File: config.mk
export PLATFORM = ihp-sg13g2
export DESIGN_NAME = calc_key_sequencer
export DESIGN_NICKNAME = d
export VERILOG_FILES = /design/src/rtl/calc_key_sequencer.sv
export SDC_FILE = /design/constraint.sdc
export NUM_CORES = 1
export LEC_CHECK = 0
export ABC_AREA = 1
export BUFFER_PORTS_ARGS = -buffer_cell sg13g2_buf_1
export CAP_MARGIN = 20
export CELL_PAD_IN_SITES_DETAIL_PLACEMENT = 1
export CELL_PAD_IN_SITES_GLOBAL_PLACEMENT = 1
export CORE_MARGIN = 22
export CORE_UTILIZATION = 44
export DETAILED_ROUTE_END_ITERATION = 7
export PLACE_DENSITY = 0.82
export RECOVER_POWER = 100
export SYNTH_ARGS = -nofsm -noshare
export SYNTH_HDL_FRONTEND = slang
export SYNTH_SLANG_ARGS = --single-unit
File: constraint.sdc
create_clock -name clk -period 1.55 [get_ports clk]
set_clock_uncertainty 0.2 [all_clocks]
set_input_delay 0.0775 -clock clk [delete_from_list [all_inputs] [get_ports clk]]
set_output_delay 0.0775 -clock clk [all_outputs]
set_load 0.02 [all_outputs]
File: src/rtl/calc_key_sequencer.sv
// Key-entry sequencer for the 4-bit calculator core: assembles A, operator and B,
// then presents them stable and strobes get_res once per accepted equals.
module calc_key_sequencer #(
    parameter int unsigned PULSE_CYCLES = 2
) (
    input  logic       clk,
    input  logic       rst_n,
    input  logic       key_valid,
    input  logic [4:0] key_code,
    output logic [3:0] input_a,
    output logic [3:0] input_b,
    output logic [2:0] func,
    output logic       get_res,
    output logic       busy,
    output logic       err_div0,
    output logic       key_drop
);

    typedef enum logic [2:0] {
        S_A,
        S_BW,
        S_B,
        S_SETUP,
        S_PULSE,
        S_DONE
    } state_t;

    localparam logic [7:0] PULSE_LOAD = 8'(PULSE_CYCLES);

    state_t     state, state_next;
    logic [7:0] cnt, cnt_next;
    logic [3:0] a_next, b_next;
    logic [2:0] func_next;
    logic       err_next, drop_next;
    logic       is_digit, is_op, is_eq, is_clr, is_known, in_eval;

    assign is_digit = ~key_code[4];
    assign is_op    = key_code[4] && (key_code[3:0] <= 4'h5);
    assign is_eq    = (key_code == 5'h1E);
    assign is_clr   = (key_code == 5'h1F);
    assign is_known = is_digit | is_op | is_eq | is_clr;
    assign in_eval  = (state == S_SETUP) || (state == S_PULSE);

    always_comb begin
        state_next = state;
        cnt_next   = cnt;
        a_next     = input_a;
        b_next     = input_b;
        func_next  = func;
        err_next   = err_div0;
        drop_next  = 1'b0;

        case (state)
            S_A: begin
                if (key_valid && is_digit) begin
                    a_next   = key_code[3:0];
                    err_next = 1'b0;
                end else if (key_valid && is_op) begin
                    func_next  = key_code[2:0];
                    err_next   = 1'b0;
                    state_next = S_BW;
                end
            end
            S_BW: begin
                if (key_valid && is_digit) begin
                    b_next     = key_code[3:0];
                    err_next   = 1'b0;
                    state_next = S_B;
                end else if (key_valid && is_op) begin
                    func_next = key_code[2:0];
                    err_next  = 1'b0;
                end
            end
            S_B: begin
                if (key_valid && is_digit) begin
                    b_next   = key_code[3:0];
                    err_next = 1'b0;
                end else if (key_valid && is_op) begin
                    func_next = key_code[2:0];
                    err_next  = 1'b0;
                end else if (key_valid && is_eq) begin
                    // Division by zero never reaches the core; the operands stay editable.
                    if (func == 3'b011 && input_b == 4'h0) begin
                        err_next = 1'b1;
                    end else begin
                        state_next = S_SETUP;
                    end
                end
            end
            S_SETUP: begin
                drop_next  = key_valid && is_known;
                cnt_next   = PULSE_LOAD;
                state_next = S_PULSE;
            end
            S_PULSE: begin
                drop_next = key_valid && is_known;
                if (cnt <= 8'd1) begin
                    state_next = S_DONE;
                end else begin
                    cnt_next = cnt - 8'd1;
                end
            end
            S_DONE: begin
                if (key_valid && is_digit) begin
                    a_next     = key_code[3:0];
                    b_next     = 4'h0;
                    err_next   = 1'b0;
                    state_next = S_A;
                end else if (key_valid && is_eq) begin
                    state_next = S_SETUP;
                end
            end
            default: state_next = S_A;
        endcase

        if (key_valid && is_clr && !in_eval) begin
            a_next     = 4'h0;
            b_next     = 4'h0;
            func_next  = 3'b000;
            err_next   = 1'b0;
            state_next = S_A;
        end
    end

    // Status outputs are registered from the next state so they line up with it.
    always_ff @(posedge clk or negedge rst_n) begin
        if (!rst_n) begin
            state    <= S_A;
            cnt      <= 8'd0;
            input_a  <= 4'h0;
            input_b  <= 4'h0;
            func     <= 3'b000;
            err_div0 <= 1'b0;
            key_drop <= 1'b0;
            get_res  <= 1'b0;
            busy     <= 1'b0;
        end else begin
            state    <= state_next;
            cnt      <= cnt_next;
            input_a  <= a_next;
            input_b  <= b_next;
            func     <= func_next;
            err_div0 <= err_next;
            key_drop <= drop_next;
            get_res  <= (state_next == S_PULSE);
            busy     <= (state_next == S_SETUP) || (state_next == S_PULSE);
        end
    end

endmodule
* Word-level counts from Yosys, hierarchy flattened
Cells that the tools add are included.
** Storage, ports and cells
- Output and inout port bits :: 15
- Word-level logic and storage cells :: 97
- Flip-flop bits (word level) :: 26
- Input port bits :: 8
** Operators by class
- Bitwise logic cells :: 4
- Reduce and logical (&&, ||, !) cells :: 30
- Magnitude comparators :: 2
- Add/subtract/negate cells :: 1
- Mux-type cells :: 34
- Eq/ne operators :: 17
** Operators by type and width (number)
- 3-bit two-way mux :: 15
- 4-bit two-way mux :: 5
- 3-bit one-hot mux with 6 select lines :: 1
- 8-bit one-hot mux with 2 select lines :: 1
- 3-bit by 2-bit equality test with 1-bit output (second input constant) :: 4
- 5-bit equality test (second input constant) :: 2
- 5-bit inequality test (second input constant) :: 2
- 2-bit nonzero test :: 5
- 3-bit equality test (second input constant) :: 3
- 1-bit two-way mux :: 9
- 8-bit by 1-bit <= comparator with 1-bit output (second input constant) :: 1
- 1-bit logical AND :: 8
- 8-bit two-way mux :: 1
- 4-bit one-hot mux with 2 select lines :: 1
- 2-bit OR reduction :: 4
- 8-bit by 1-bit subtractor with 8-bit output (second input constant) :: 1
- 3-bit AND reduction :: 2
- 5-bit AND reduction :: 1
- 4-bit by 3-bit <= comparator with 1-bit output (second input constant) :: 1
- 4-bit logical NOT :: 1
- 4-bit by 1-bit inequality test with 1-bit output (second input constant) :: 1
- 2-bit AND reduction :: 2
- 4-bit nonzero test :: 1
- 3-bit by 1-bit equality test with 1-bit output (second input constant) :: 1
- other kinds (12) :: 15

* Depth between registers and ports, before layout
Gate-level depths: netlist of the first run.
- Depth after elaboration :: 10
- Mapped depth :: 10
- Depth with buffers taken out :: 9

* Worst setup path after synthesis of the first run
No wires, ideal clock.
- Kind :: register to register
- Start :: register state[2]
- End :: register cnt[2]
- Slack :: 329 ps
- Stages on the path, launching flop included :: 9
- Setup time :: 118 ps
- Buffers on the path :: 1
- Arrival :: 903 ps
- Clock period less this slack :: 1221 ps
- Data required time :: 1232 ps
- Cell sequence :: dfrbpq_1 nand3_1 nor2_2 nand2_2 nand2_2 nand3_1 buf_4 nand2_2 nand2_2
** Between the ends
- Cells in the longest elaborated chain, start to end :: 3
- Elaborated cells between the ends (all ways) :: 6
- Those cells by class :: 3 x eq/ne; 1 x mux; 2 x reduce/logical
** Ends and longest elaborated chain
- start: declaration :: RTL line 30 : state_t state, state_next;
- start signal: assignment :: RTL line 138 : state <= state_next;
- 3-bit equality test / 3-bit by 2-bit equality test with 1-bit output (equally long branches) :: RTL line 53 : case (state)
- 2-bit inequality test (no source line) / 2-bit nonzero test (equally long branches)
- 2-bit AND reduction (no source line)
- end signal: assignment :: RTL line 139 : cnt <= cnt_next;
- end: declaration :: RTL line 31 : logic [7:0] cnt, cnt_next;
Parallel ways exist; a longest one is shown, timed or not.
A chain may end at the register's enable or synchronous reset.

* Final worst setup path of the first run
- Start :: input key_code[1]
- End :: register func[2]
** Between the ends
- Cells in the longest elaborated chain, start to end :: 5
- Elaborated cells between the ends (all ways) :: 11
- Those cells by class :: 1 x order compare; 2 x eq/ne; 1 x mux; 7 x reduce/logical
** Ends and longest elaborated chain
- start: declaration :: RTL line 9 : input logic [4:0] key_code,
- 4-bit by 3-bit <= comparator with 1-bit output / 5-bit equality test (equally long branches) :: RTL line 38, 40
- 1-bit logical AND (on tied branches) :: RTL line 38, 116
- 1-bit logical AND (on tied branches)
- 2-bit nonzero test (no source line) / 2-bit by 1-bit inequality test with 1-bit output (equally long branches)
- 3-bit AND reduction (no source line)
- end signal: assignment :: RTL line 142 : func <= func_next;
- end: declaration :: RTL line 12 : output logic [2:0] func,
Parallel ways exist; a longest one is shown, timed or not.

==> results of run 1 <==
==> cell type report <==
cell class | instances | area [um^2] | area share
multi-input combinational | 143 | 1280 | 0.406
sequential | 26 | 1270 | 0.406
timing repair buffer | 44 | 377 | 0.120
inverter | 22 | 129 | 0.0410
clock buffer | 5 | 72.6 | 0.0231
clock inverter | 2 | 10.9 | 0.00347
==> power breakdown <==
group	switching (uW)	internal (uW)
Sequential	147	1290
Clock	148	123
Combinational	606	348
==> kinds of logic after synthesis <==
| group | after synthesis | share of synthesized area |
|---|---|---|
| DFF | 26 | 0.475 |
| xor gates and xnor gates | 2 | 0.0108 |
| buffers and inverters | 23 | 0.0535 |
| AOI/OAI and AO/OA | 26 | 0.0900 |
| and+or+nand+nor | 115 | 0.371 |
==> path summary, 6_finish.rpt <==
path | cells past startpoint | slack, ns | to
min | 4 | 0.02 | state[2]
max in group asynchronous | 3 | 0.52 | key_drop
min in group asynchronous | 2 | 0.34 | input_a[1]
max | 9 | 0.09 | func[2]
max reg2reg | 8 | 0.13 | cnt[4]
min reg2reg | 2 | 0.09 | input_a[0]
==> Yosys cell counts <==
| library cell | instances |
|---|---|
| and2_1 | 1 |
| xor2_1 | 1 |
| nand2b_2 | 1 |
| a21oi_1 | 9 |
| nor2_1 | 17 |
| nor2_2 | 5 |
| dfrbpq_1 | 26 |
| nand2b_1 | 6 |
| inv_1 | 19 |
| nand2_1 | 39 |
| xnor2_1 | 1 |
| a21oi_2 | 1 |
| inv_2 | 2 |
| nand2_2 | 21 |
| nor3_1 | 5 |
| buf_4 | 1 |
| nor2b_1 | 2 |
| o21ai_1 | 16 |
| nand3_1 | 18 |
| inv_4 | 1 |
==> state kept, by name (all words and copies together) (netlist names) <==
signal	cells
busy	1
cnt	8
err_div0	1
func	3
get_res	1
input_a	4
input_b	4
key_drop	1
state	3
==> layer usage <==
metal	wire length (um)	vias to the layer above	GRT usage
Metal5	0	-	0
Metal1	-	733	-
Metal3	2300	20	0.0797
Metal2	3070	616	0.140
Metal4	97	0	0
==> worst max-delay path, delay by kind of cell <==
family          cells  cell delay [ns]
buf+inv             3             0.60
simple gates        4             0.45
compound gates      2             0.20
==> what timing repair did <==
action / in CTS / in global routing
endpoints found under the setup margin: 0 / 14
hold endpoints to repair: 13 / 0
setup buffers: 0 / 5
hold buffers: 6 / 0
resized for setup: 0 / 4
==> through the flow <==
stage / setup TNS, ns / util / setup WS (ns) / area (um^2)
after floorplan: 0 / - / 0.329 / 2680
final: 0 / 0.534 / 0.0931 / 3140
after detailed placement: 0 / 0.494 / 0.102 / 2910
after CTS: 0 / 0.525 / 0.00689 / 3090
after global placement: 0 / 0.494 / 0.157 / 2910
after global routing: -0.0216 / 0.534 / -0.0216 / 3140
==> cells in the final DEF (no fill, tap or decap), types with 2 or more instances in the layout <==
master | netlist | layout
inv_2 | 2 | 2
nor2b_1 | 2 | 2
buf_4 | 1 | 5
nand2b_1 | 6 | 6
inv_1 | 19 | 21
a21oi_1 | 9 | 9
nor2_1 | 17 | 16
nand2_1 | 39 | 39
o21ai_1 | 16 | 16
nor3_1 | 5 | 4
buf_2 | 0 | 2
nor2_2 | 5 | 6
nand3_1 | 18 | 18
buf_1 | 0 | 36
dfrbpq_1 | 26 | 26
dlygate4sd3_1 | 0 | 6
nand2_2 | 21 | 21
==> summary.txt, run 1 <==
Status
  – Outcome: finished clean

Layout
  – Post-route insts no fill: around 240
  – Share of layout cells above drive strength 1: 0.165
  – Synthesis-to-finish area growth: 17.1%
  – Layout filler cell count: between 400 and 500
  – Nets: 250
  – Diodes inserted: 0

Detailed routing
  – TritonRoute pass-1 iters: 4
  – Initial DRC Count: between 70 and 80
  – Post-route ant nets: 0
  – DR vias: 1369
  – DR DRC count: 0
  – Drt wl/cell: 22.6 um
  – Total Wirelength: between 5 and 6 mm
  – Via density per instance: ~5.7

STA
  – Slew headroom: 0.905
  – Final period utilization: 0.940
  – Hold slack: about 0.018 ns
  – Min Tclk post-route: roughly 1.5 ns
  – Finish-stage setup viols: 0
  – Worst-margin pin slew: ~0.24 ns
  – Max-fanout violation count: 0
  – Fin. Hold Viols: 0
  – Count of pins over their slew limit: 0
  – F_max: a little under 0.7 GHz

CTS
  – Clock Pin Slew Worst Setup and Hold Paths: 0.05 ns
  – Root buf cell: buf_4
  – TritonCTS clock tree: built
  – Worst-Skew Late Latency: ~0.2 ns
  – CTS Buffer Depth: 2
  – H-Tree Depth: 2
  – Clk sinks: 26
  – TritonCTS buffer count: 5

Logic synthesis
  – Seq cells post-synth: 26
  – Mapped cell area: roughly 2700 um^2
  – Synth unique cells: 20
  – Largest cells by area after synthesis: dfrbpq_1 47%, nand2_1 11%, nand2_2 8.5%
  – Syn avg cell area: roughly 14 um^2
  – Syn_nets: 200
  – Synth Warn #: 1
  – Top-area cell type share of the netlist area: 0.475
  – Sequential area share after synthesis: 0.475
  – Post-synthesis cell type with the largest combined area: dfrbpq_1
  – Syn Inst Count: around 190

Power
  – VDD IR max: ~0.0065 V
  – Total power: 2660 uW
  – Lkg Pwr: roughly 0.16 uW
  – Cell Pwr Density: around 850 nW/um^2

Placement
  – HPWL Detailed: roughly 4.3 mm
  – Placed Instances: 224
  – Port bufs: 22
  – Final GP Congestion: between 0.4 and 0.5

Floorplan
  – I/O pins: 23
  – Overall die area: ~15000 um^2
  – Initial Util: 0.456
  – Die W: approximately 120 um
  – Tapcells: 0
  – FP Rows: 20
  – Core area: slightly below 6000 um^2
  – Die H: between 100 and 150 um

GRT
  – GRT overflow: 0
  – Number of antenna violations at the first check in global routing: 0
  – Global-route wire length before repair: 8.70 mm
  – Vias in the first global route: approximately 1500
  – Largest net degree at the start of global routing: 9
  – Tot GR Track Use: 0.0530

Setup path
  – Critical path type: input port to flip-flop
  – CP Data Required Time: around 1.4 ns
  – Crit-path cells: dlygate4sd3_1 > buf_1 > nand2_2 > nor2_2 > nand3_1 > nand2b_2 > o21ai_1 > buf_1 > o21ai_1
  – Critical path arrival: roughly 1.3 ns
  – Worst r2r src: state[0]
  – Crit start category: input port
  – Crit path largest cell delay: around 0.35 ns
  – CP startpoint: key_code[1]
  – Worst path slowest cell: dlygate4sd3_1
  – Worst Setup End Kind: flip-flop
  – CP Max Fanout: 6

Min path
  – HP Class: input port to flip-flop
  – Min-delay src: key_valid

Run
  – Max Cap Viol: 0
(Power assumes the default switching activity.)
==> run 2, diff against run 1 <==
Settings changed: CORE_UTILIZATION 44 to 34, PLACE_DENSITY 0.82 to 0.66.
==> summary.txt, run 2 (synthesis results as in run 1) <==
Layout
  – Top Registers: cnt x8, input_a x4, input_b x4
  – Largest register FFs: 8 (unchanged)
  – Nets: 251 (+0.40%)
  – Share of layout cells above drive strength 1: 0.156 (-0.00891)
  – Diodes inserted: 0 (unchanged)
  – Synthesis-to-finish area growth: 17.1% (about the same)
  – Most frequent cells in the layout: 40 x nand2_1, 36 x buf_1, 26 x dfrbpq_1
  – Largest register by flop count: cnt
  – Commonest non-fill, non-tap cell in the layout: nand2_1

STA
  – Slew headroom: 0.903 (-0.00229)
  – Finish-stage setup viols: 0 (unchanged)
  – Worst-margin pin slew: 0.244 ns (+0.00574 ns)
  – Hold slack: 0.0125 ns (-0.00591 ns)
  – Fin. Hold Viols: 0 (unchanged)
  – Min Tclk post-route: 1.45 ns (-0.00783 ns)
  – F_max: 0.690 GHz (+0.54%)
  – Count of pins over their slew limit: 0 (unchanged)
  – Final period utilization: 0.935 (-0.00505)
  – Setup WS post-layout: 0.101 ns (+0.00783 ns)
  – Max-fanout violation count: 0 (unchanged)

Status
  – Outcome: finished clean

Setup path
  – Critical R2R Capture: cnt[4]
  – CP startpoint: state[2]
  – CP Max Fanout: 8 (+2)
  – Crit start category: flip-flop
  – Critical path arrival: 1.34 ns (about the same)
  – CP Data Required Time: 1.44 ns (+0.02 ns)
  – R2R depth: 8 (unchanged)
  – Worst Setup End Kind: flip-flop
  – Critical path type: flip-flop to flip-flop
  – Worst r2r src: state[2]
  – R2R Setup Slk: 0.10 ns (-0.03 ns)

Placement
  – Port bufs: 22 (unchanged)
  – Setup WS pre-CTS: 0.140 ns (+0.0375 ns)
  – HPWL Detailed: 4.20 mm (-1.6%)
  – Final GP Congestion: 0.517 (+12%)

CTS
  – TritonCTS clock tree: built
  – H-Tree Depth: 2 (unchanged)
  – CTS Buffer Depth: 2 (unchanged)
  – TritonCTS buffer count: 5 (unchanged)
  – Clock Pin Slew Worst Setup and Hold Paths: 0.05 ns (about the same)
  – Worst-Skew Late Latency: 0.20 ns (about the same)
  – Clk sinks: 26 (unchanged)
  – Root buf cell: buf_4

GRT
  – Number of antenna violations at the first check in global routing: 0 (unchanged)
  – Metal3 Resource Use GR: 0.0653 (-0.0143)
  – Vias in the first global route: 1415 (-3.1%)
  – Routing usage on Metal4: 0 (unchanged)
  – Largest net degree at the start of global routing: 9 (unchanged)
  – Tot GR Track Use: 0.0435 (-0.00950)
  – GRT overflow: 0 (unchanged)
  – Routing usage on Metal2: 0.115 (-0.0254)
  – Global-route wire length before repair: 8.60 mm (-1.1%)
  – Gr busiest metal: Metal2

Detailed routing
  – TritonRoute pass-1 iters: 4 (unchanged)
  – DR vias: 1330 (-2.8%)
  – Post-route ant nets: 0 (unchanged)
  – Initial DRC Count: 35 (-54%)
  – DR DRC count: 0 (unchanged)
  – Total Wirelength: 5.44 mm (-0.40%)
  – Drt wl/cell: 22.4 um (-0.81%)
  – Via density per instance: 5.47 (-3.2%)

Power
  – Total power: 2670 uW (+0.19%)
  – VDD IR max: 0.00724 V (+12%)
  – Cell Pwr Density: 849 nW/um^2 (+0.13%)
  – Lkg Pwr: 0.273 uW (+71%)

Run
  – Max Cap Viol: 0 (unchanged)

Floorplan
  – Initial Util: 0.349 (-0.107)
  – Overall die area: 17600 um^2 (+18%)
  – I/O pins: 23 (unchanged)
  – Tapcells: 0 (unchanged)
  – Die W: 133 um (+8.8%)
  – Die H: 133 um (+8.8%)
  – FP Rows: 23 (+15%)
  – Core area: 7680 um^2 (+31%)

Min path
  – HP Class: input port to async pin
-- run 2: cell types whose count changed in the layout (fill, tap and decap cells not counted), sizes merged --
cell	previous run	this run
dlygate4sd3	6	5
dlygate4sd2	0	1
buf	43	44
-- run 2: layer usage --
metal   up-vias  routed length [um]
Metal1      734                   -
Metal2      583                3140
Metal3       13                2210
Metal4        0                  87
Metal5        -                   0
-- run 2: area by class of cell --
type,count,area (um^2)
inverter,22,129
clock inverter,2,10.9
multi-input combinational,143,1260
fill,576,4540
clock buffer,5,72.6
sequential,26,1270
timing repair buffer,45,390
-- run 2: critical path, stage by stage, from the launching register on --
cell      delay, ns
dfrbpq_1       0.27
nand3_1        0.18
nor2_1         0.13
nand2_2        0.07
nand2_1        0.10
nand3_1        0.16
buf_4          0.15
nand2_2        0.04
nand2_2        0.04
-- run 2: metrics by stage --
stage | utilization | cell area [um^2] | TNS (ns) | std cells
6_report | 0.409 | 3140 | 0 | 243
5_1_grt | 0.409 | 3140 | -0.0103 | 243
4_1_cts | 0.402 | 3090 | 0 | 236
3_5_place_dp | 0.378 | 2900 | 0 | 223
3_3_place_gp | 0.378 | 2900 | 0 | 223
2_1_floorplan | - | 2680 | 0 | 192
-- run 2: where the power goes --
part,internal [uW],total [uW],switching [uW]
clock network,123,276,152
logic,356,951,595
registers,1290,1440,150
total,1770,2670,898
-- run 2: how the worst max path moves through the flow --
| stage | endpoint | slack [ns] | depth (start not counted) |
|---|---|---|---|
| finish | cnt[4] | 0.10 | 8 |
| global route | input_a[2] | -0.005 | 10 |
| CTS | cnt[4] | 0.05 | 12 |
| detailed placement | cnt[7] | 0.14 | 9 |
| global placement | cnt[7] | 0.13 | 9 |
| floorplan | cnt[2] | 0.33 | 8 |
-- run 2: repair_timing --
item                                   CTS  global route
gates resized for setup                  0             3
setup buffers                            0             8
hold buffers                             6             0
endpoints found under the hold margin   11             0
setup endpoints to repair                0            13
